## config.mk

```make
export PLATFORM = ihp-sg13g2
export DESIGN_NAME = eth_header_parser_flat
export DESIGN_NICKNAME = d
export VERILOG_FILES = /design/src/rtl/ethernet_header_pkg.sv /design/src/rtl/eth_header_parser_if.sv /design/src/rtl/eth_mac_filter.sv /design/src/rtl/eth_header_parser.sv /design/src/flat_wrapper.sv
export SDC_FILE = /design/constraint.sdc
export NUM_CORES = 1
export LEC_CHECK = 0
export BUFFER_PORTS_ARGS = -buffer_cell sg13g2_buf_2
export CAP_MARGIN = 20
export CORE_ASPECT_RATIO = 0.7
export CORE_MARGIN = 30
export CORE_UTILIZATION = 26
export CTS_CLUSTER_DIAMETER = 120
export DETAILED_ROUTE_END_ITERATION = 8
export GPL_TIMING_DRIVEN = 0
export PLACE_DENSITY = 0.47
export SYNTH_ARGS = -nofsm -noshare
export SYNTH_HDL_FRONTEND = slang
export SYNTH_SLANG_ARGS = --single-unit
```

## constraint.sdc

```tcl
create_clock -name clk -period 1.5 [get_ports clk]
set_input_delay 0.15 -clock clk [delete_from_list [all_inputs] [get_ports clk]]
set_output_delay 0.15 -clock clk [all_outputs]
set_load 0.05 [all_outputs]
```

## src/rtl/ethernet_header_pkg.sv

```systemverilog
// Shared Ethernet header definitions for the RX parser.
// Provides the ethernet_header struct (element [0] of every field is the
// first byte on the wire), header/length constants and the parser states.
package ethernet_header_pkg;

    typedef struct packed {
        logic [0:5][7:0] mac_destination;
        logic [0:5][7:0] mac_source;
        logic [0:1][7:0] eth_type_length;
    } ethernet_header;

    localparam logic [47:0] BROADCAST_MAC     = 48'hFF_FF_FF_FF_FF_FF;
    localparam int unsigned ETH_HDR_BYTES     = 14;
    localparam logic [15:0] ETH_MAX_LEN_FIELD = 16'd1500;

    typedef enum logic [1:0] {IDLE, HDR, PAYLOAD, DROP} eth_rx_state_t;

endpackage

```

## src/rtl/eth_header_parser_if.sv

```systemverilog
// Byte-stream bundle around the Ethernet RX header parser.
//   rx_data/rx_valid/rx_sof/rx_eof : received byte stream (source -> parser)
//   header/hdr_valid               : captured header and its strobe
//   pl_data/pl_valid/pl_last       : forwarded payload bytes
//   frame_err/frame_drop           : per-frame status pulses
// master = stream source / sink side, slave = parser side.
interface eth_header_parser_if;
    import ethernet_header_pkg::*;

    logic [7:0]     rx_data;
    logic           rx_valid;
    logic           rx_sof;
    logic           rx_eof;
    ethernet_header header;
    logic           hdr_valid;
    logic [7:0]     pl_data;
    logic           pl_valid;
    logic           pl_last;
    logic           frame_err;
    logic           frame_drop;

    modport master (
        output rx_data, rx_valid, rx_sof, rx_eof,
        input  header, hdr_valid, pl_data, pl_valid, pl_last, frame_err, frame_drop
    );

    modport slave (
        input  rx_data, rx_valid, rx_sof, rx_eof,
        output header, hdr_valid, pl_data, pl_valid, pl_last, frame_err, frame_drop
    );

endinterface

```

## src/rtl/eth_mac_filter.sv

```systemverilog
// Destination MAC filter (combinational).
//   dest   : the 6 destination bytes, dest[0] = first byte on the wire
//   accept : dest is OWN_MAC, or broadcast when ACCEPT_BROADCAST is set
module eth_mac_filter
    import ethernet_header_pkg::*;
#(
    parameter logic [47:0] OWN_MAC          = 48'h00_18_3E_01_EB_6E,
    parameter logic        ACCEPT_BROADCAST = 1'b1
) (
    input  logic [0:5][7:0] dest,
    output logic            accept
);

    assign accept = (dest == OWN_MAC) || (ACCEPT_BROADCAST && (dest == BROADCAST_MAC));

endmodule

```

## src/rtl/eth_header_parser.sv

```systemverilog
// Ethernet RX header parser.
// Captures the 14-byte header from the RX byte stream, filters on the
// destination MAC and forwards the payload of accepted frames with one
// cycle of latency. The RX stream cannot stall, so there is no backpressure.
//   clk   : system clock, rising edge
//   rst_n : synchronous active-low reset
//   bus   : eth_header_parser_if.slave (RX stream in; header, payload, status out)
// Build option: define ETH_LENGTH_CHECK_EN to compare the payload byte count
// against a type/length field of 1500 or less at end of frame.
//
// state   | meaning
// IDLE    | waiting for a start-of-frame byte
// HDR     | capturing header bytes 1..13
// PAYLOAD | forwarding payload of an accepted frame
// DROP    | discarding bytes until end of frame
module eth_header_parser
    import ethernet_header_pkg::*;
#(
    parameter logic [47:0] OWN_MAC           = 48'h00_18_3E_01_EB_6E,
    parameter logic        ACCEPT_BROADCAST  = 1'b1,
    parameter logic [15:0] MAX_PAYLOAD_BYTES = 16'd1500
) (
    input  logic               clk,
    input  logic               rst_n,
    eth_header_parser_if.slave bus
);

    localparam logic [3:0] HDR_LAST = 4'(ETH_HDR_BYTES - 1);

    eth_rx_state_t   state, state_n;
    logic [3:0]      hdr_cnt, hdr_cnt_n;
    logic [15:0]     pl_cnt, pl_cnt_n;
    logic [0:13][7:0] cap, cap_n;
    ethernet_header  header_q, header_n;
    logic            accept_q, accept_n, mac_ok;
    logic            hdr_valid_q, hdr_valid_n;
    logic [7:0]      pl_data_q, pl_data_n;
    logic            pl_valid_q, pl_valid_n;
    logic            pl_last_q, pl_last_n;
    logic            err_q, err_n;
    logic            drop_q, drop_n;
`ifdef ETH_LENGTH_CHECK_EN
    logic [15:0]     len_field;
    assign len_field = header_q.eth_type_length;
`endif

    eth_mac_filter #(
        .OWN_MAC          (OWN_MAC),
        .ACCEPT_BROADCAST (ACCEPT_BROADCAST)
    ) u_filter (
        .dest   (cap[0:5]),
        .accept (mac_ok)
    );

    // Header bytes are collected in cap and copied to the output header only
    // when an accepted header completes, so header stays stable between
    // hdr_valid pulses.
    always_comb begin
        state_n     = state;
        hdr_cnt_n   = hdr_cnt;
        pl_cnt_n    = pl_cnt;
        cap_n       = cap;
        header_n    = header_q;
        accept_n    = accept_q;
        hdr_valid_n = 1'b0;
        pl_data_n   = 8'h00;
        pl_valid_n  = 1'b0;
        pl_last_n   = 1'b0;
        err_n       = 1'b0;
        drop_n      = 1'b0;
        if (bus.rx_valid && bus.rx_sof) begin
            if (state == HDR) begin
                err_n = 1'b1;
            end
            if (state == PAYLOAD) begin
                // close the sink's open frame with an empty last byte
                err_n      = 1'b1;
                pl_valid_n = 1'b1;
                pl_last_n  = 1'b1;
            end
            cap_n     = '0;
            cap_n[0]  = bus.rx_data;
            hdr_cnt_n = 4'd1;
            pl_cnt_n  = '0;
            state_n   = HDR;
            if (bus.rx_eof) begin
                err_n     = 1'b1;
                hdr_cnt_n = '0;
                state_n   = IDLE;
            end
        end else if (bus.rx_valid) begin
            case (state)
                IDLE: ;
                HDR: begin
                    cap_n[hdr_cnt] = bus.rx_data;
                    hdr_cnt_n      = hdr_cnt + 4'd1;
                    if (hdr_cnt == 4'd6) begin
                        accept_n = mac_ok;
                    end
                    if (hdr_cnt == HDR_LAST) begin
                        hdr_cnt_n = '0;
                        if (accept_q) begin
                            hdr_valid_n = 1'b1;
                            header_n    = {cap[0:12], bus.rx_data};
                            state_n     = bus.rx_eof ? IDLE : PAYLOAD;
                        end else begin
                            drop_n  = 1'b1;
                            state_n = bus.rx_eof ? IDLE : DROP;
                        end
                    end else if (bus.rx_eof) begin
                        err_n     = 1'b1;
                        hdr_cnt_n = '0;
                        state_n   = IDLE;
                    end
                end
                PAYLOAD: begin
                    if (pl_cnt >= MAX_PAYLOAD_BYTES) begin
                        err_n      = 1'b1;
                        pl_valid_n = 1'b1;
                        pl_last_n  = 1'b1;
                        state_n    = bus.rx_eof ? IDLE : DROP;
                    end else begin
                        pl_cnt_n   = (pl_cnt == 16'hFFFF) ? pl_cnt : pl_cnt + 16'd1;
                        pl_data_n  = bus.rx_data;
                        pl_valid_n = 1'b1;
                        pl_last_n  = bus.rx_eof;
                        if (bus.rx_eof) begin
                            state_n = IDLE;
`ifdef ETH_LENGTH_CHECK_EN
                            if ((len_field <= ETH_MAX_LEN_FIELD) && (pl_cnt_n != len_field)) begin
                                err_n = 1'b1;
                            end
`endif
                        end
                    end
                end
                DROP: begin
                    if (bus.rx_eof) begin
                        state_n = IDLE;
                    end
                end
                default: state_n = IDLE;
            endcase
        end
    end

    always_ff @(posedge clk) begin
        if (!rst_n) begin
            state       <= IDLE;
            hdr_cnt     <= '0;
            pl_cnt      <= '0;
            cap         <= '0;
            header_q    <= '0;
            accept_q    <= 1'b0;
            hdr_valid_q <= 1'b0;
            pl_data_q   <= '0;
            pl_valid_q  <= 1'b0;
            pl_last_q   <= 1'b0;
            err_q       <= 1'b0;
            drop_q      <= 1'b0;
        end else begin
            state       <= state_n;
            hdr_cnt     <= hdr_cnt_n;
            pl_cnt      <= pl_cnt_n;
            cap         <= cap_n;
            header_q    <= header_n;
            accept_q    <= accept_n;
            hdr_valid_q <= hdr_valid_n;
            pl_data_q   <= pl_data_n;
            pl_valid_q  <= pl_valid_n;
            pl_last_q   <= pl_last_n;
            err_q       <= err_n;
            drop_q      <= drop_n;
        end
    end

    assign bus.header     = header_q;
    assign bus.hdr_valid  = hdr_valid_q;
    assign bus.pl_data    = pl_data_q;
    assign bus.pl_valid   = pl_valid_q;
    assign bus.pl_last    = pl_last_q;
    assign bus.frame_err  = err_q;
    assign bus.frame_drop = drop_q;

endmodule

```

## src/flat_wrapper.sv

```systemverilog
// flat-port wrapper written by rule: the top's interface ports become plain ports
module eth_header_parser_flat import ethernet_header_pkg::*;
#(
    parameter logic [47:0] OWN_MAC           = 48'h00_18_3E_01_EB_6E,
    parameter logic        ACCEPT_BROADCAST  = 1'b1,
    parameter logic [15:0] MAX_PAYLOAD_BYTES = 16'd1500
)
  (clk, rst_n, bus_rx_data, bus_rx_valid, bus_rx_sof, bus_rx_eof, bus_header, bus_hdr_valid, bus_pl_data, bus_pl_valid, bus_pl_last, bus_frame_err, bus_frame_drop);
  eth_header_parser_if bus_i ();
  input  logic clk;
  input  logic rst_n;
  input wire logic [$bits(bus_i.rx_data)-1:0] bus_rx_data;
  input wire logic [$bits(bus_i.rx_valid)-1:0] bus_rx_valid;
  input wire logic [$bits(bus_i.rx_sof)-1:0] bus_rx_sof;
  input wire logic [$bits(bus_i.rx_eof)-1:0] bus_rx_eof;
  output wire logic [$bits(bus_i.header)-1:0] bus_header;
  output wire logic [$bits(bus_i.hdr_valid)-1:0] bus_hdr_valid;
  output wire logic [$bits(bus_i.pl_data)-1:0] bus_pl_data;
  output wire logic [$bits(bus_i.pl_valid)-1:0] bus_pl_valid;
  output wire logic [$bits(bus_i.pl_last)-1:0] bus_pl_last;
  output wire logic [$bits(bus_i.frame_err)-1:0] bus_frame_err;
  output wire logic [$bits(bus_i.frame_drop)-1:0] bus_frame_drop;
  assign bus_i.rx_data = bus_rx_data;
  assign bus_i.rx_valid = bus_rx_valid;
  assign bus_i.rx_sof = bus_rx_sof;
  assign bus_i.rx_eof = bus_rx_eof;
  assign bus_header = bus_i.header;
  assign bus_hdr_valid = bus_i.hdr_valid;
  assign bus_pl_data = bus_i.pl_data;
  assign bus_pl_valid = bus_i.pl_valid;
  assign bus_pl_last = bus_i.pl_last;
  assign bus_frame_err = bus_i.frame_err;
  assign bus_frame_drop = bus_i.frame_drop;
  eth_header_parser #(.OWN_MAC(OWN_MAC), .ACCEPT_BROADCAST(ACCEPT_BROADCAST), .MAX_PAYLOAD_BYTES(MAX_PAYLOAD_BYTES)) u_core (.clk(clk), .rst_n(rst_n), .bus(bus_i));
endmodule
```

-- Word level (Yosys, flattened, before mapping)
Cells that the tools add are included.
- flip-flop bits (word level): 260
- word-level logic and storage cells: 115
- bits of input ports: 13
- equality and inequality tests: 8
- reduce and logical (&&, ||, !) cells: 15
- bitwise logic cells: 9
- $add $sub $neg: 2
- muxes and demuxes: 40
- $lt $le $gt $ge: 3
- operators by type and width (kind ; count):
    two-way mux 112 bit ; 3
    bitwise mux 112 bit ; 1
    == test 48 x 37 -> 1 bit (second input constant) ; 1
    == test 48 bit (second input constant) ; 1
    demux 8 bit (select 4 bit) ; 1
    two-way mux 4 bit ; 5
    two-way mux 1 bit ; 19
    adder 16 x 1 -> 16 bit (second input constant) ; 1
    == test 16 bit (second input constant) ; 1
    >= comparator 16 x 11 -> 1 bit (second input constant) ; 1
    two-way mux 2 bit ; 8
    OR reduction 5 bit ; 2
    two-way mux 8 bit ; 1
    inverter 1 bit ; 8
    AND reduction 4 bit ; 2
    case mux 2 bit (3 select lines) ; 1
    AND reduction 2 bit ; 3
    >= comparator 5 bit (second input constant) ; 1
    less-than comparator 5 x 1 -> 1 bit (second input constant) ; 1
    inverter 4 -> 5 bit ; 1
    AND reduction 5 bit ; 1
    adder 4 x 1 -> 4 bit (second input constant) ; 1
    == test 2 bit (second input constant) ; 2
    == test 4 x 3 -> 1 bit (second input constant) ; 1
    8 further kinds ; 10

-- Longest topological paths before layout
Gate-level depths: netlist (run 1).
- depth in word-level cells: 9
- mapped depth: 10
- depth with buffers taken out: 5

-- By module
A second synthesis (run 1) with hierarchy kept.
- cell total of the unflattened synthesis: 1046
- area, all modules: 20949.0 µm²
- modules (own cells, without submodules) (module ; times used ; sequential area each (µm²) ; area each (µm²) ; cells each):
    eth_header_parser ; 1 ; 12345.2 ; 20651.5 ; 1018
    eth_mac_filter ; 1 ; 0.0 ; 297.5 ; 28

-- Least setup slack after synthesis (run 1)
Ideal clock, no wire load.
- kind: register to register
- start: register u_core.state[1]
- end: register u_core.pl_cnt[9]
- library setup time: 0.118 ns
- cell stages (with the launch flop): 8
- data arrival time: 1.089 ns
- slack: 0.293 ns
- cell sequence: dfrbpq_1 > buf_16 > nor2b_2 > and4_1 > buf_8 > and4_2 > nand3_1 > mux2_1
- longest elaborated chain between the ends: 2
- ends and longest elaborated chain (element ; line ; text):
    start: declaration ; eth_header_parser.sv:30 ; eth_rx_state_t state, state_n;
    start signal: assignment ; eth_header_parser.sv:162 ; state <= state_n;
    == test 2 bit ; eth_header_parser.sv:92 ; case (state)
    AND reduction 4 bit (no source line) ; -- ;
    end signal: assignment ; eth_header_parser.sv:164 ; pl_cnt <= pl_cnt_n;
    end: declaration ; eth_header_parser.sv:32 ; logic [15:0] pl_cnt, pl_cnt_n;
Every way passes these cells.
A chain may end at the register's enable or synchronous reset.

-- Final worst setup path (run 1)
- start: register u_core.hdr_cnt[2]
- end: register u_core.err_q (netlist: u_core.bus.frame_err)
- longest elaborated chain between the ends: 5
- ends and longest elaborated chain (element ; line ; text):
    start: declaration ; eth_header_parser.sv:31 ; logic [3:0] hdr_cnt, hdr_cnt_n;
    start signal: assignment ; eth_header_parser.sv:163 ; hdr_cnt <= hdr_cnt_n;
    == test 4 bit ; eth_header_parser.sv:100 ; if (hdr_cnt == HDR_LAST) begin
    two-way mux 1 bit ; eth_header_parser.sv:100 ;
    case mux 1 bit (2 select lines) ; eth_header_parser.sv:92 ;
    two-way mux 1 bit ; eth_header_parser.sv:91 ; end else if (bus.rx_valid) begin
    two-way mux 1 bit ; eth_header_parser.sv:71 ; if (bus.rx_valid && bus.rx_sof) begin
    end signal: assignment ; eth_header_parser.sv:172 ; err_q <= err_n;
    end: declaration ; eth_header_parser.sv:40 ; logic err_q, err_n;
Every way passes these cells.

==> summary.md, run 1 <==
| Metric | Value |
|---|---|
| Slowest stage cell, crit path | `dfrbpq_2` |
| Biggest fanout along the worst timing path | `8` |
| Worst slew pin tran | `378 ps` |
| Area of the multi-input gates | `7430 µm²` |
| DRC Markers | `0` |
| Most used cell, CP | `buf_1` |
| Count of standard-cell rows | `62` |
| Type of the tightest min-delay check | `in -> reg` |
| PnR worst setup slack | `46.2 ps` |
| Filler Cell Count | `5193` |
| Standard cell core area | `79400 µm²` |
| Worst setup startpoint | `u_core.hdr_cnt[2]` |
| Top cell type's share of synthesized area | `0.588` |
| Share of synthesized area spent on multiplexers | `0.00173` |
| Die Footprint | `119000 µm²` |
| Final count of negative-setup-slack endpoints | `0` |
| Compound-cell area share of the yosys netlist | `0.114` |
| Cell depth of the worst setup path | `16` |
| Most numerous cell types in the synthesized netlist | `280 x nand2_1, 252 x dfrbpq_1, 223 x a21oi_1, 141 x nand2b_1, 50 x buf_1` |
| Proportion of power drawn by the clock network | `0.394` |
| I/O Pins | `138` |
| Synth cell types | `36` |
| Die outline height | `298 µm` |
| Final-stage net count | `1730` |
| Number of global-route vias before repair | `10000` |
| Initial Utilization | `0.264` |
| Largest family of logic cells by synthesized area | `simple AND/OR/NAND/NOR gates` |
| Power spent charging and discharging nets | `2.42 mW` |
| Unrepaired setup endpoints after global routing | `yes` |
| Share of the synthesized netlist area taken by xor and xnor gates | `0.00623` |
| Register area | `12400 µm²` |
| Average wire per standard cell | `31.8 µm` |
| CTS max path bufs | `3` |
| Most common flop cell mapped by yosys | `dfrbpq_1` |
| Ant. Diodes | `0` |
| Post-detail-place hpwl | `42700 µm` |
| Tot Pwr | `15.6 mW` |
| P_int | `13.2 mW` |
| Final clock period utilization by the worst path | `0.969` |
| Post-route minimum period | `1450 ps` |
| Cell-by-cell trace of the critical path | `buf_8 > and2_2 > nand2_2 > buf_1 > buf_1 > buf_1 > buf_1 > buf_1 > buf_1 > buf_1 > buf_1 > buf_1 > buf_1 > buf_2 > a22oi_1 > o21ai_1` |
| Share of total power in sequential cells | `0.584` |
| Largest net degree at the start of global routing | `9` |
| Cell depth of the worst flop-to-flop path | `16` |
| Max Transition Viols Final | `0` |
| Worst-skew pair later-pin latency | `270 ps` |
| Run status | `finished, final reports clean` |
| Wire length of the first global-routing pass | `78900 µm` |
| Largest incremental delay on the critical path | `190 ps` |
| Power Density | `572 nW/µm²` |
| Worst clock skew | `11.0 ps` |
| Total routed wire length on the Metal2 layer | `27900 µm` |
| Maximum VDD drop | `0.00911 V` |
| Clock transition at the registers of the reported paths | `20 ps` |
| Part of the total power dissipated in combinational logic | `0.023` |
| Number of antenna violations at the first check in global routing | `0` |
| Data arrival at the endpoint of the critical path | `1590 ps` |
| Number of DRC violations after detailed-routing iteration 0 | `352` |
| Drt via density | `5.41` |
| Max-cap check violation count | `0` |
| Count of endpoints failing hold in the final timing report | `0` |
| Root Buffer | `buf_16` |
| Type of the worst setup path | `reg -> reg` |
| Clock tree from TritonCTS | `done` |
| Number of H-tree levels | `3` |
| Yosys warns | `1` |
| End of the critical path | `u_core.bus.frame_err` |
| Type of element launching the critical path | `flop` |
| Post-synthesis register bit count | `252` |
| Routability-driven placement congestion ratio | `0.492` |
| Final routed wirelength across all metal layers | `54600 µm` |
| Well-tap cell count | `0` |
| FF-to-FF setup slack | `50 ps` |
| Sequential-to-total area share from yosys stat | `0.588` |
| CP top delay family | `buffers and inverters` |
| Cell with the most instances after synthesis | `nand2_1` |
| Sw Ratio | `0.155` |
| Synth-to-Final Area Change | `30.3%` |
| Fin util | `0.344` |
| Startpoint of the most critical register-to-register path | `u_core.hdr_cnt[2]` |
| Endpoint of the most critical register-to-register path | `u_core.bus.frame_err` |
| Wire length on Metal4 | `859 µm` |
| DR pass1 iterations | `5` |
| Vias after detailed routing | `9282` |
| Pins over their fanout limit | `0` |
| Number of nets with antenna violations after detailed routing | `0` |
| Worst hold path stage count | `2` |
| Chip Width | `400 µm` |
| Inserted Clock Buffers | `41` |
| Synth Cell Area | `21000 µm²` |
| Number of instances in the synthesized netlist | `1189` |
| Simple-gate portion of the synthesized area | `0.224` |
| Upper clock frequency limit | `688 MHz` |
| Top area cells in the synthesized netlist | `dfrbpq_1 59%, nand2_1 9.7%, a21oi_1 9.6%, nand2b_1 6.1%, buf_8 2.7%` |
| PortBufs | `127` |
| Post-synthesis area per instance | `17.6 µm²` |
| Buffers and inverters on the worst path | `12` |
| Placement Setup Slack | `-1280 ps` |
| Critical path capture point type | `flop` |
| Leading area contributor after synthesis | `dfrbpq_1` |
| Gr usage total | `0.0593` |
| Total clock sinks | `252` |
| Total congestion overflow | `0` |
| Routed length on Metal3 | `25800 µm` |
| Critical path required time | `1630 ps` |
| Fraction of final layout cells with drive strength greater than 1 | `0.189` |
| Relative slew margins | `0.849` |
| Static power due to leakage | `3390 nW` |
[power groups by stage]
stage / clock network, mW / logic [mW] / registers [mW]
finish: 6.16 / 0.356 / 9.13
global route: 6.53 / 0.406 / 9.12
CTS: 6.27 / 0.350 / 9.13
detailed placement: 0 / 0.346 / 9.20
global placement: 0 / 0.315 / 9.20
floorplan: 0 / 0.195 / 9.20
[metrics by stage]
step                      cells  hold slack [ps]  instance area (µm²)  setup TNS (ps)
after CTS                  1706             68.9                27000           -1.58
after detailed placement   1642              266                24500         -142470
after floorplan            1440              237                22800               0
after global routing       1717             81.9                27300            -106
after global placement     1567              266                24000           -3530
final                      1717              102                27300               0
[worst register-to-register path, stage by stage (launching register included)]
cell and delay (ps):
dfrbpq_2 190, buf_8 80, and2_2 110, nand2_2 60
buf_1 70, buf_1 60, buf_1 70, buf_1 60
buf_1 70, buf_1 60, buf_1 60, buf_1 60
buf_1 70, buf_1 70, buf_2 80, a22oi_1 70
o21ai_1 80
[layout by cell type (no fill, tap or decap), drive strengths merged]
cell type  instances
o21ai             31
or4                3
nor4              12
dfrbpq           252
a22oi              5
buf              378
nand2            284
nor2              27
inv                9
and2              25
nand3              9
nor3               6
a221oi             2
mux2               2
or2                5
xor2               8
or3                1
xnor2              1
a21oi            223
and3               2
and4               7
nor2b              6
nand4             25
nand3b             1
nand2b           141
tiehi            252
[kinds of logic (layout without fill, tap and decap cells)]
kind of cell    after synthesis  after routing
xor+xnor                      9              9
flops                       252            252
other cells                   1            252
compound gates              261            261
simple gates                554            554
mux                           2              2
buf+inv                     110            387
[sequential cells by signal, indices dropped and copies added (netlist names)]
signal,count
u_core.bus.pl_data,8
u_core.hdr_cnt,4
u_core.bus.frame_err,1
u_core.pl_cnt,16
u_core.bus.frame_drop,1
u_core.bus.pl_last,1
u_core.state,2
u_core.accept_q,1
u_core.bus.header,112
u_core.bus.hdr_valid,1
u_core.bus.pl_valid,1
u_core.cap,104
[layer usage]
metal | vias up | GRT usage | part of all wire
Metal5 | - | 0 | 0.00011
Metal4 | 3 | 0.000739 | 0.016
Metal3 | 110 | 0.104 | 0.47
Metal2 | 4215 | 0.136 | 0.51
Metal1 | 4954 | - | -
[final cells by class]
type                       count  area share
inverter                       8     0.00159
clock buffer                  42      0.0689
clock inverter                 1    0.000199
tie                          252      0.0669
buffer                        97      0.0487
multi-input combinational    826       0.272
timing repair buffer         239      0.0904
sequential                   252       0.452
[what timing repair did]
action | CTS | global route
pin swaps | 9 | 12
resized for setup | 88 | 49
setup buffers | 23 | 15
endpoints found under the setup margin | 154 | 159
hold buffers | 0 | 0
[worst min path at each step]
stage	startpoint	endpoint
after floorplan	rst_n	u_core.bus.hdr_valid
after global placement	u_core.pl_cnt[11]	u_core.pl_cnt[11]
after detailed placement	u_core.pl_cnt[14]	u_core.pl_cnt[14]
after CTS	rst_n	u_core.bus.hdr_valid
after global routing	rst_n	u_core.bus.hdr_valid
final	rst_n	u_core.bus.hdr_valid
Power figures use the tool's default switching activity.
==> run 2: changes to the inputs <==
--- a/config.mk
+++ b/config.mk
@@ -5,15 +5,15 @@
 export SDC_FILE = /design/constraint.sdc
 export NUM_CORES = 1
 export LEC_CHECK = 0
+export ABC_AREA = 1
 export BUFFER_PORTS_ARGS = -buffer_cell sg13g2_buf_2
 export CAP_MARGIN = 20
 export CORE_ASPECT_RATIO = 0.7
-export CORE_MARGIN = 30
-export CORE_UTILIZATION = 26
+export CORE_UTILIZATION = 53
 export CTS_CLUSTER_DIAMETER = 120
 export DETAILED_ROUTE_END_ITERATION = 8
 export GPL_TIMING_DRIVEN = 0
-export PLACE_DENSITY = 0.47
+export PLACE_DENSITY = 0.81
 export SYNTH_ARGS = -nofsm -noshare
 export SYNTH_HDL_FRONTEND = slang
 export SYNTH_SLANG_ARGS = --single-unit
==> run 2 against run 1 <==
Effect of this change:
- critical path depth down 4
- register-to-register slack improved by 20 ps
- clock skew is 3.3 ps lower
- largest power group unchanged
- critical path type is now in -> reg
- critical endpoint is now u_core.cap[53]
- utilization up 36 points
- setup slack better by 17 ps
- synthesized area decreased by 3.7%
- sequential power about the same
- highest routed layer unchanged
- non-clock buffer count decreased by 14
- clock power shrank 11%
==> summary.md, run 2 <==
| Metric | Value |
|---|---|
| Run status | `finished, final reports clean (unchanged)` |
| Post-synthesis area per instance | `18.2 µm² (was 17.6 µm²)` |
| PortBufs | `135 (was 127)` |
| Summed negative setup slack over all endpoints | `0 ps (unchanged)` |
| Post-route minimum period | `1440 ps (was 1450 ps)` |
| Standard cell core area | `37000 µm² (was 79400 µm²)` |
| Total congestion overflow | `0 (unchanged)` |
| Total routed wire length on the Metal2 layer | `23000 µm (was 27900 µm)` |
| Final-stage net count | `1660 (was 1730)` |
| Root Buffer | `buf_8 (was buf_16)` |
| Static power due to leakage | `875 nW (was 3390 nW)` |
| Worst clock skew | `7.63 ps (was 11.0 ps)` |
| Number of instances in the synthesized netlist | `1110 (was 1189)` |
| Cts-stage hold buffer count | `0 (unchanged)` |
| Upper clock frequency limit | `696 MHz (was 688 MHz)` |
| # placed instances | `1570 (was 1642)` |
| Routed length on Metal3 | `20700 µm (was 25800 µm)` |
| Count of endpoints failing hold in the final timing report | `0 (unchanged)` |
| Final count of negative-setup-slack endpoints | `0 (unchanged)` |
| Max-cap check violation count | `0 (unchanged)` |
| Synth-to-Final Area Change | `28.9% (was 30.3%)` |
| Relative slew margins | `0.852 (was 0.849)` |
| DRC Markers | `0 (unchanged)` |
| Top cell type's share of synthesized area | `0.611 (was 0.588)` |
| Number of flip-flops under the largest register name | `112 (unchanged)` |
| Pins over their fanout limit | `0 (unchanged)` |
| Drt via density | `5.62 (was 5.41)` |
| Synth Cell Area | `20200 µm² (was 21000 µm²)` |
| Ant. Diodes | `0 (unchanged)` |
| DR pass1 iterations | `4 (was 5)` |
| Post-synthesis register bit count | `252 (unchanged)` |
| Unrepaired setup endpoints after global routing | `yes (unchanged)` |
| Die outline height | `198 µm (was 298 µm)` |
| Chip Width | `268 µm (was 400 µm)` |
| Data arrival at the endpoint of the critical path | `1590 ps (about the same)` |
| Worst slew pin tran | `372 ps (was 378 ps)` |
| Biggest fanout along the worst timing path | `8 (unchanged)` |
| Wire length on Metal4 | `1700 µm (was 859 µm)` |
| Post-detail-place hpwl | `34600 µm (was 42700 µm)` |
| Most common flop cell mapped by yosys | `dfrbpq_1 (unchanged)` |
| Number of antenna violations at the first check in global routing | `0 (unchanged)` |
| Type of element launching the critical path | `input port (was flop)` |
| Inserted Clock Buffers | `41 (unchanged)` |
| Maximum VDD drop | `0.0149 V (was 0.00911 V)` |
| Gr usage total | `0.111 (was 0.0593)` |
| Most frequent cells in the layout | `252 x tiehi, 247 x dfrbpq_1, 223 x o21ai_1 (was 257 x nand2_1, 252 x tiehi, 248 x dfrbpq_1)` |
| Critical path required time | `1660 ps (was 1630 ps)` |
| Average wire per standard cell | `27.6 µm (was 31.8 µm)` |
| Type of the tightest min-delay check | `in -> reg (unchanged)` |
| Critical path capture point type | `flop (unchanged)` |
| Max Transition Viols Final | `0 (unchanged)` |
| Yosys warns | `1 (unchanged)` |
| CTS max path bufs | `3 (unchanged)` |
| Clock transition at the registers of the reported paths | `30 ps (was 20 ps)` |
| Number of H-tree levels | `3 (unchanged)` |
| Tot Pwr | `15.0 mW (was 15.6 mW)` |
| Final clock period utilization by the worst path | `0.958 (was 0.969)` |
| Vias after detailed routing | `9254 (was 9282)` |
| Final routed wirelength across all metal layers | `45400 µm (was 54600 µm)` |
| Well-tap cell count | `0 (unchanged)` |
| Commonest non-fill, non-tap cell in the layout | `tiehi (was nand2_1)` |
| Number of standard cells in the final layout excluding fillers | `1646 (was 1717)` |
| Type of the worst setup path | `in -> reg (was reg -> reg)` |
| Number of global-route vias before repair | `9441 (was 10000)` |
| Fraction of final layout cells with drive strength greater than 1 | `0.197 (was 0.189)` |
| Hold WS | `95.7 ps (was 102 ps)` |
| Number of nets with antenna violations after detailed routing | `0 (unchanged)` |
| I/O Pins | `138 (unchanged)` |
| Count of standard-cell rows | `42 (was 62)` |
| Routability-driven placement congestion ratio | `0.503 (was 0.492)` |
| Largest net degree at the start of global routing | `9 (unchanged)` |
| Most numerous cell types in the synthesized netlist | `252 x dfrbpq_1, 223 x o21ai_1, 196 x a21oi_1, 137 x inv_1, 61 x nand2_1 (was 280 x nand2_1, 252 x dfrbpq_1, 223 x a21oi_1, 141 x nand2b_1, 50 x buf_1)` |
| Wire length of the first global-routing pass | `68100 µm (was 78900 µm)` |
| Worst-skew pair later-pin latency | `290 ps (was 270 ps)` |
| Power Density | `576 nW/µm² (was 572 nW/µm²)` |
| Sequential-to-total area share from yosys stat | `0.611 (was 0.588)` |
| Leading area contributor after synthesis | `dfrbpq_1 (unchanged)` |
| Die Footprint | `53200 µm² (was 119000 µm²)` |
| Total clock sinks | `252 (unchanged)` |
| Number of DRC violations after detailed-routing iteration 0 | `606 (was 352)` |
| Clock tree from TritonCTS | `done (unchanged)` |
| Initial Utilization | `0.547 (was 0.264)` |
| Synth cell types | `30 (was 36)` |
| Top area cells in the synthesized netlist | `dfrbpq_1 61%, o21ai_1 10%, a21oi_1 8.8%, inv_1 3.7%, a21oi_2 2.7% (was dfrbpq_1 59%, nand2_1 9.7%, a21oi_1 9.6%, nand2b_1 6.1%, buf_8 2.7%)` |
| Cell with the most instances after synthesis | `dfrbpq_1 (was nand2_1)` |
run 2: cell count changes in the layout (fill, tap and decap cells not counted), sizes merged, moves of 7 or more:
cell	change
nand4	-22
inv	+132
and4	-7
nand2	-208
nor3	+25
buf	-15
xor2	-7
nor2	+14
nand2b	-141
nor4	-9
o21ai	+192
a21oi	+10
and2	-24
run 2: cells by family (layout without fill, tap and decap cells):
kind of cell,after synthesis,count (layout),share of synthesized area
AOI/OAI and AO/OA,457,457,0.215
DFF,252,252,0.611
buffers and inverters,219,504,0.0965
and+or+nand+nor,177,177,0.0738
xor gates and xnor gates,4,4,0.00287
other,1,252,0.000359
run 2: area by class of cell:
| class | instances | area, µm² |
|---|---|---|
| clock inverters | 1 | 10.9 |
| repair buffers | 245 | 2360 |
| plain buffers | 77 | 1140 |
| tie cells | 252 | 1830 |
| clock buffers | 41 | 1660 |
| inverters | 140 | 778 |
| fillers | 1620 | 10900 |
| flip-flops and latches | 252 | 12400 |
| multi-input cells | 638 | 5900 |
run 2: layer usage:
metal   share of wire  track usage  up-vias
Metal4          0.037      0.00272        5
Metal1              -            -     4758
Metal2           0.51        0.267     4227
Metal5        0.00086            0        -
Metal3           0.46        0.183      264
run 2: worst paths after layout:
kind         slack [ps]               from  cells after the start                 to
min                 100     bus_rx_data[3]                      3     u_core.cap[43]
max reg2reg          70  u_core.hdr_cnt[0]                      8     u_core.cap[14]
max                  60         bus_rx_sof                     12     u_core.cap[53]
min reg2reg         280  u_core.pl_cnt[12]                      1  u_core.pl_cnt[12]
run 2: where the power goes:
| part | switching (mW) | internal (mW) |
|---|---|---|
| Sequential | 0.0113 | 9.13 |
| Clock | 1.92 | 3.54 |
| Combinational | 0.316 | 0.0843 |
| Total | 2.24 | 12.8 |
run 2: repair_timing:
| item | CTS | global route |
|---|---|---|
| setup endpoints to repair | 133 | 143 |
| gates resized for setup | 39 | 25 |
| pin swaps | 11 | 15 |
| cloned | 0 | 0 |
| setup buffers | 8 | 28 |
run 2: per-stage QoR:
stage	utilization	cell area [µm²]	setup WS [ps]
floorplan	-	22000	278
global placement	0.629	23200	51.1
detailed placement	0.643	23800	-1260
CTS	0.696	25700	-14.3
global route	0.705	26000	-30.6
finish	0.705	26000	63.4
run 2: worst max-delay path, cell delays in order:
cell and delay, ps:
buf_2 80, nand2_1 110, inv_1 140, nor2_1 70, buf_2 100, buf_2 150, buf_2 140, buf_2 150
buf_1 160, buf_2 170, o21ai_1 70, a21oi_1 90
==> run 3: changes to the inputs <==
--- a/config.mk
+++ b/config.mk
@@ -13,7 +13,7 @@
 export CTS_CLUSTER_DIAMETER = 120
 export DETAILED_ROUTE_END_ITERATION = 8
 export GPL_TIMING_DRIVEN = 0
-export PLACE_DENSITY = 0.81
+export PLACE_DENSITY_LB_ADDON = 0.05
 export SYNTH_ARGS = -nofsm -noshare
 export SYNTH_HDL_FRONTEND = slang
 export SYNTH_SLANG_ARGS = --single-unit
==> run 3 against run 2 <==
Effect of this change:
- cell count fell by 0.18%
- clock-buffer cell count did not move
- combinational power fell by 1%
- clock skew fell by 2.6 ps
- power barely moved
- routed wire length fell by 3.1%
- sequential share of layout area barely moved
- largest cell class unchanged
- largest power group unchanged
==> summary.md, run 3 (synthesized netlist as in run 2, its figures left out) <==
| Metric | Value |
|---|---|
| Average wire per standard cell | `26.8 µm (was 27.6 µm)` |
| Number of H-tree levels | `3 (unchanged)` |
| Final clock period utilization by the worst path | `0.953 (was 0.958)` |
| Max-cap check violation count | `0 (unchanged)` |
| Inserted Clock Buffers | `41 (unchanged)` |
| Ant. Diodes | `0 (unchanged)` |
| DRC Markers | `0 (unchanged)` |
| Standard cell core area | `37000 µm² (unchanged)` |
| Data arrival at the endpoint of the critical path | `1590 ps (about the same)` |
| Commonest non-fill, non-tap cell in the layout | `tiehi (unchanged)` |
| Total clock sinks | `252 (unchanged)` |
| End of the critical path | `u_core.bus.header[3] (was u_core.cap[53])` |
| Upper clock frequency limit | `699 MHz (was 696 MHz)` |
| DR pass1 iterations | `5 (was 4)` |
| Cell depth of the worst flop-to-flop path | `14 (was 8)` |
| Count of endpoints failing hold in the final timing report | `0 (unchanged)` |
| Drt via density | `5.40 (was 5.62)` |
| Static power due to leakage | `865 nW (was 875 nW)` |
| Worst setup startpoint | `u_core.state[0] (was bus_rx_sof)` |
| DP Area | `23800 µm² (unchanged)` |
| Power Density | `576 nW/µm² (about the same)` |
| Fin util | `0.705 (about the same)` |
| Buffers and inverters on the worst path | `8 (unchanged)` |
| Clock tree from TritonCTS | `done (unchanged)` |
| Endpoint of the most critical register-to-register path | `u_core.bus.header[3] (was u_core.cap[14])` |
| Root Buffer | `buf_8 (unchanged)` |
| Routability-driven placement congestion ratio | `0.494 (was 0.503)` |
| FF-to-FF setup slack | `70 ps (about the same)` |
| Type of the worst setup path | `reg -> reg (was in -> reg)` |
| Cell-by-cell trace of the critical path | `inv_4 > nor2_2 > nand2_2 > inv_2 > nand3_1 > nor2b_2 > buf_8 > buf_16 > buf_16 > buf_16 > buf_16 > buf_8 > o21ai_1 > a21oi_2 (was buf_2 > nand2_1 > inv_1 > nor2_1 > buf_2 > buf_2 > buf_2 > buf_2 > buf_1 > buf_2 > o21ai_1 > a21oi_1)` |
| Maximum VDD drop | `0.00836 V (was 0.0149 V)` |
| Worst-skew pair later-pin latency | `290 ps (about the same)` |
| CP top delay family | `buffers and inverters (unchanged)` |
| Type of element launching the critical path | `flop (was input port)` |
| CTS max path bufs | `3 (unchanged)` |
| PortBufs | `135 (unchanged)` |
| Most frequent cells in the layout | `252 x tiehi, 247 x dfrbpq_1, 223 x o21ai_1 (unchanged)` |
| Number of antenna violations at the first check in global routing | `0 (unchanged)` |
| Number of standard cells in the final layout excluding fillers | `1643 (was 1646)` |
| Biggest fanout along the worst timing path | `8 (unchanged)` |
| Largest net degree at the start of global routing | `9 (unchanged)` |
| Relative slew margins | `0.843 (was 0.852)` |
| Cts-stage hold buffer count | `0 (unchanged)` |
| Number of global-route vias before repair | `9357 (was 9441)` |
| Most used cell, CP | `buf_16 (was buf_2)` |
| Type of the tightest min-delay check | `in -> reg (unchanged)` |
| Count of standard-cell rows | `42 (unchanged)` |
| Chip Width | `268 µm (unchanged)` |
| Synth-to-Final Area Change | `29.0% (was 28.9%)` |
| Final routed wirelength across all metal layers | `44000 µm (was 45400 µm)` |
| Critical path required time | `1660 ps (about the same)` |
| Total congestion overflow | `0 (unchanged)` |
| Worst slew pin tran | `393 ps (was 372 ps)` |
| Critical path capture point type | `flop (unchanged)` |
| Gr usage total | `0.108 (was 0.111)` |
| Unrepaired setup endpoints after global routing | `yes (unchanged)` |
| Largest incremental delay on the critical path | `210 ps (was 170 ps)` |
| Vias after detailed routing | `8880 (was 9254)` |
| Number of nets with antenna violations after detailed routing | `0 (unchanged)` |
| Max Transition Viols Final | `0 (unchanged)` |
| Post-route minimum period | `1430 ps (was 1440 ps)` |
| I/O Pins | `138 (unchanged)` |
| Initial Utilization | `0.547 (unchanged)` |
| Post-route design area | `26100 µm² (was 26000 µm²)` |
| Worst clock skew | `5.03 ps (was 7.63 ps)` |
| Clock transition at the registers of the reported paths | `30 ps (about the same)` |
| # placed instances | `1570 (unchanged)` |
| Die outline height | `198 µm (unchanged)` |
| Hold WS | `103 ps (was 95.7 ps)` |
| Die Footprint | `53200 µm² (unchanged)` |
| Startpoint of the most critical register-to-register path | `u_core.state[0] (was u_core.hdr_cnt[0])` |
| Slowest stage cell, crit path | `dfrbpq_2 (was buf_2)` |
| Well-tap cell count | `0 (unchanged)` |
| Cell depth of the worst setup path | `14 (was 12)` |
| Fraction of final layout cells with drive strength greater than 1 | `0.201 (was 0.197)` |
| Post-detail-place hpwl | `33700 µm (was 34600 µm)` |
| Final-stage net count | `1657 (was 1660)` |
| Wire length of the first global-routing pass | `66500 µm (was 68100 µm)` |
| Hold Path Origin | `bus_rx_data[7] (was bus_rx_data[3])` |
| Number of flip-flops under the largest register name | `112 (unchanged)` |
| Number of DRC violations after detailed-routing iteration 0 | `448 (was 606)` |
| Tot Pwr | `15.0 mW (about the same)` |
| Pins over their fanout limit | `0 (unchanged)` |
| Run status | `finished, final reports clean (unchanged)` |
| Final count of negative-setup-slack endpoints | `0 (unchanged)` |
-- run 3: through the flow --
step | worst slack, ps | setup TNS, ps
6_report | 70.0 | 0
2_1_floorplan | 278 | 0
5_1_grt | -18.1 | -138
4_1_cts | 2.75 | 0
3_5_place_dp | -1310 | -133460
3_3_place_gp | -6.55 | -6.55
-- run 3: metal layers --
layer	GRT usage	share of wire	wire length (µm)
Metal3	0.188	0.48	21000
Metal2	0.246	0.50	21900
Metal5	0.00226	0.0047	209
Metal4	0.00189	0.021	909
-- run 3: what timing repair did --
action                     CTS  global route
pin swaps                    9            12
setup endpoints to repair  136           184
setup buffers               15            20
gates resized for setup     41            25
-- run 3: area by class of cell --
cell class	count	area (µm²)
fill	1694	10900
multi-input combinational	638	5910
tie	252	1830
sequential	252	12400
buffer	77	1140
inverter	140	778
timing repair buffer	242	2380
clock buffer	41	1660
clock inverter	1	10.9
-- run 3: worst min path at each step --
stage                                    to  slack (ps)  cells past startpoint
after floorplan           u_core.pl_cnt[13]         250                      2
after global placement    u_core.pl_cnt[13]         260                      2
after detailed placement  u_core.pl_cnt[12]         270                      1
after CTS                   u_core.cap[111]          80                      3
after global routing        u_core.cap[111]          80                      3
final                       u_core.cap[111]         100                      3
-- run 3: report_power, final --
part	switching, mW	internal [mW]
clock network	1.94	3.54
registers	0.0113	9.13
logic	0.311	0.0847
total	2.26	12.8
-- run 3: worst min-delay path, stage by stage --
cell	delay, ps
buf_2	80
inv_1	60
a21oi_1	60
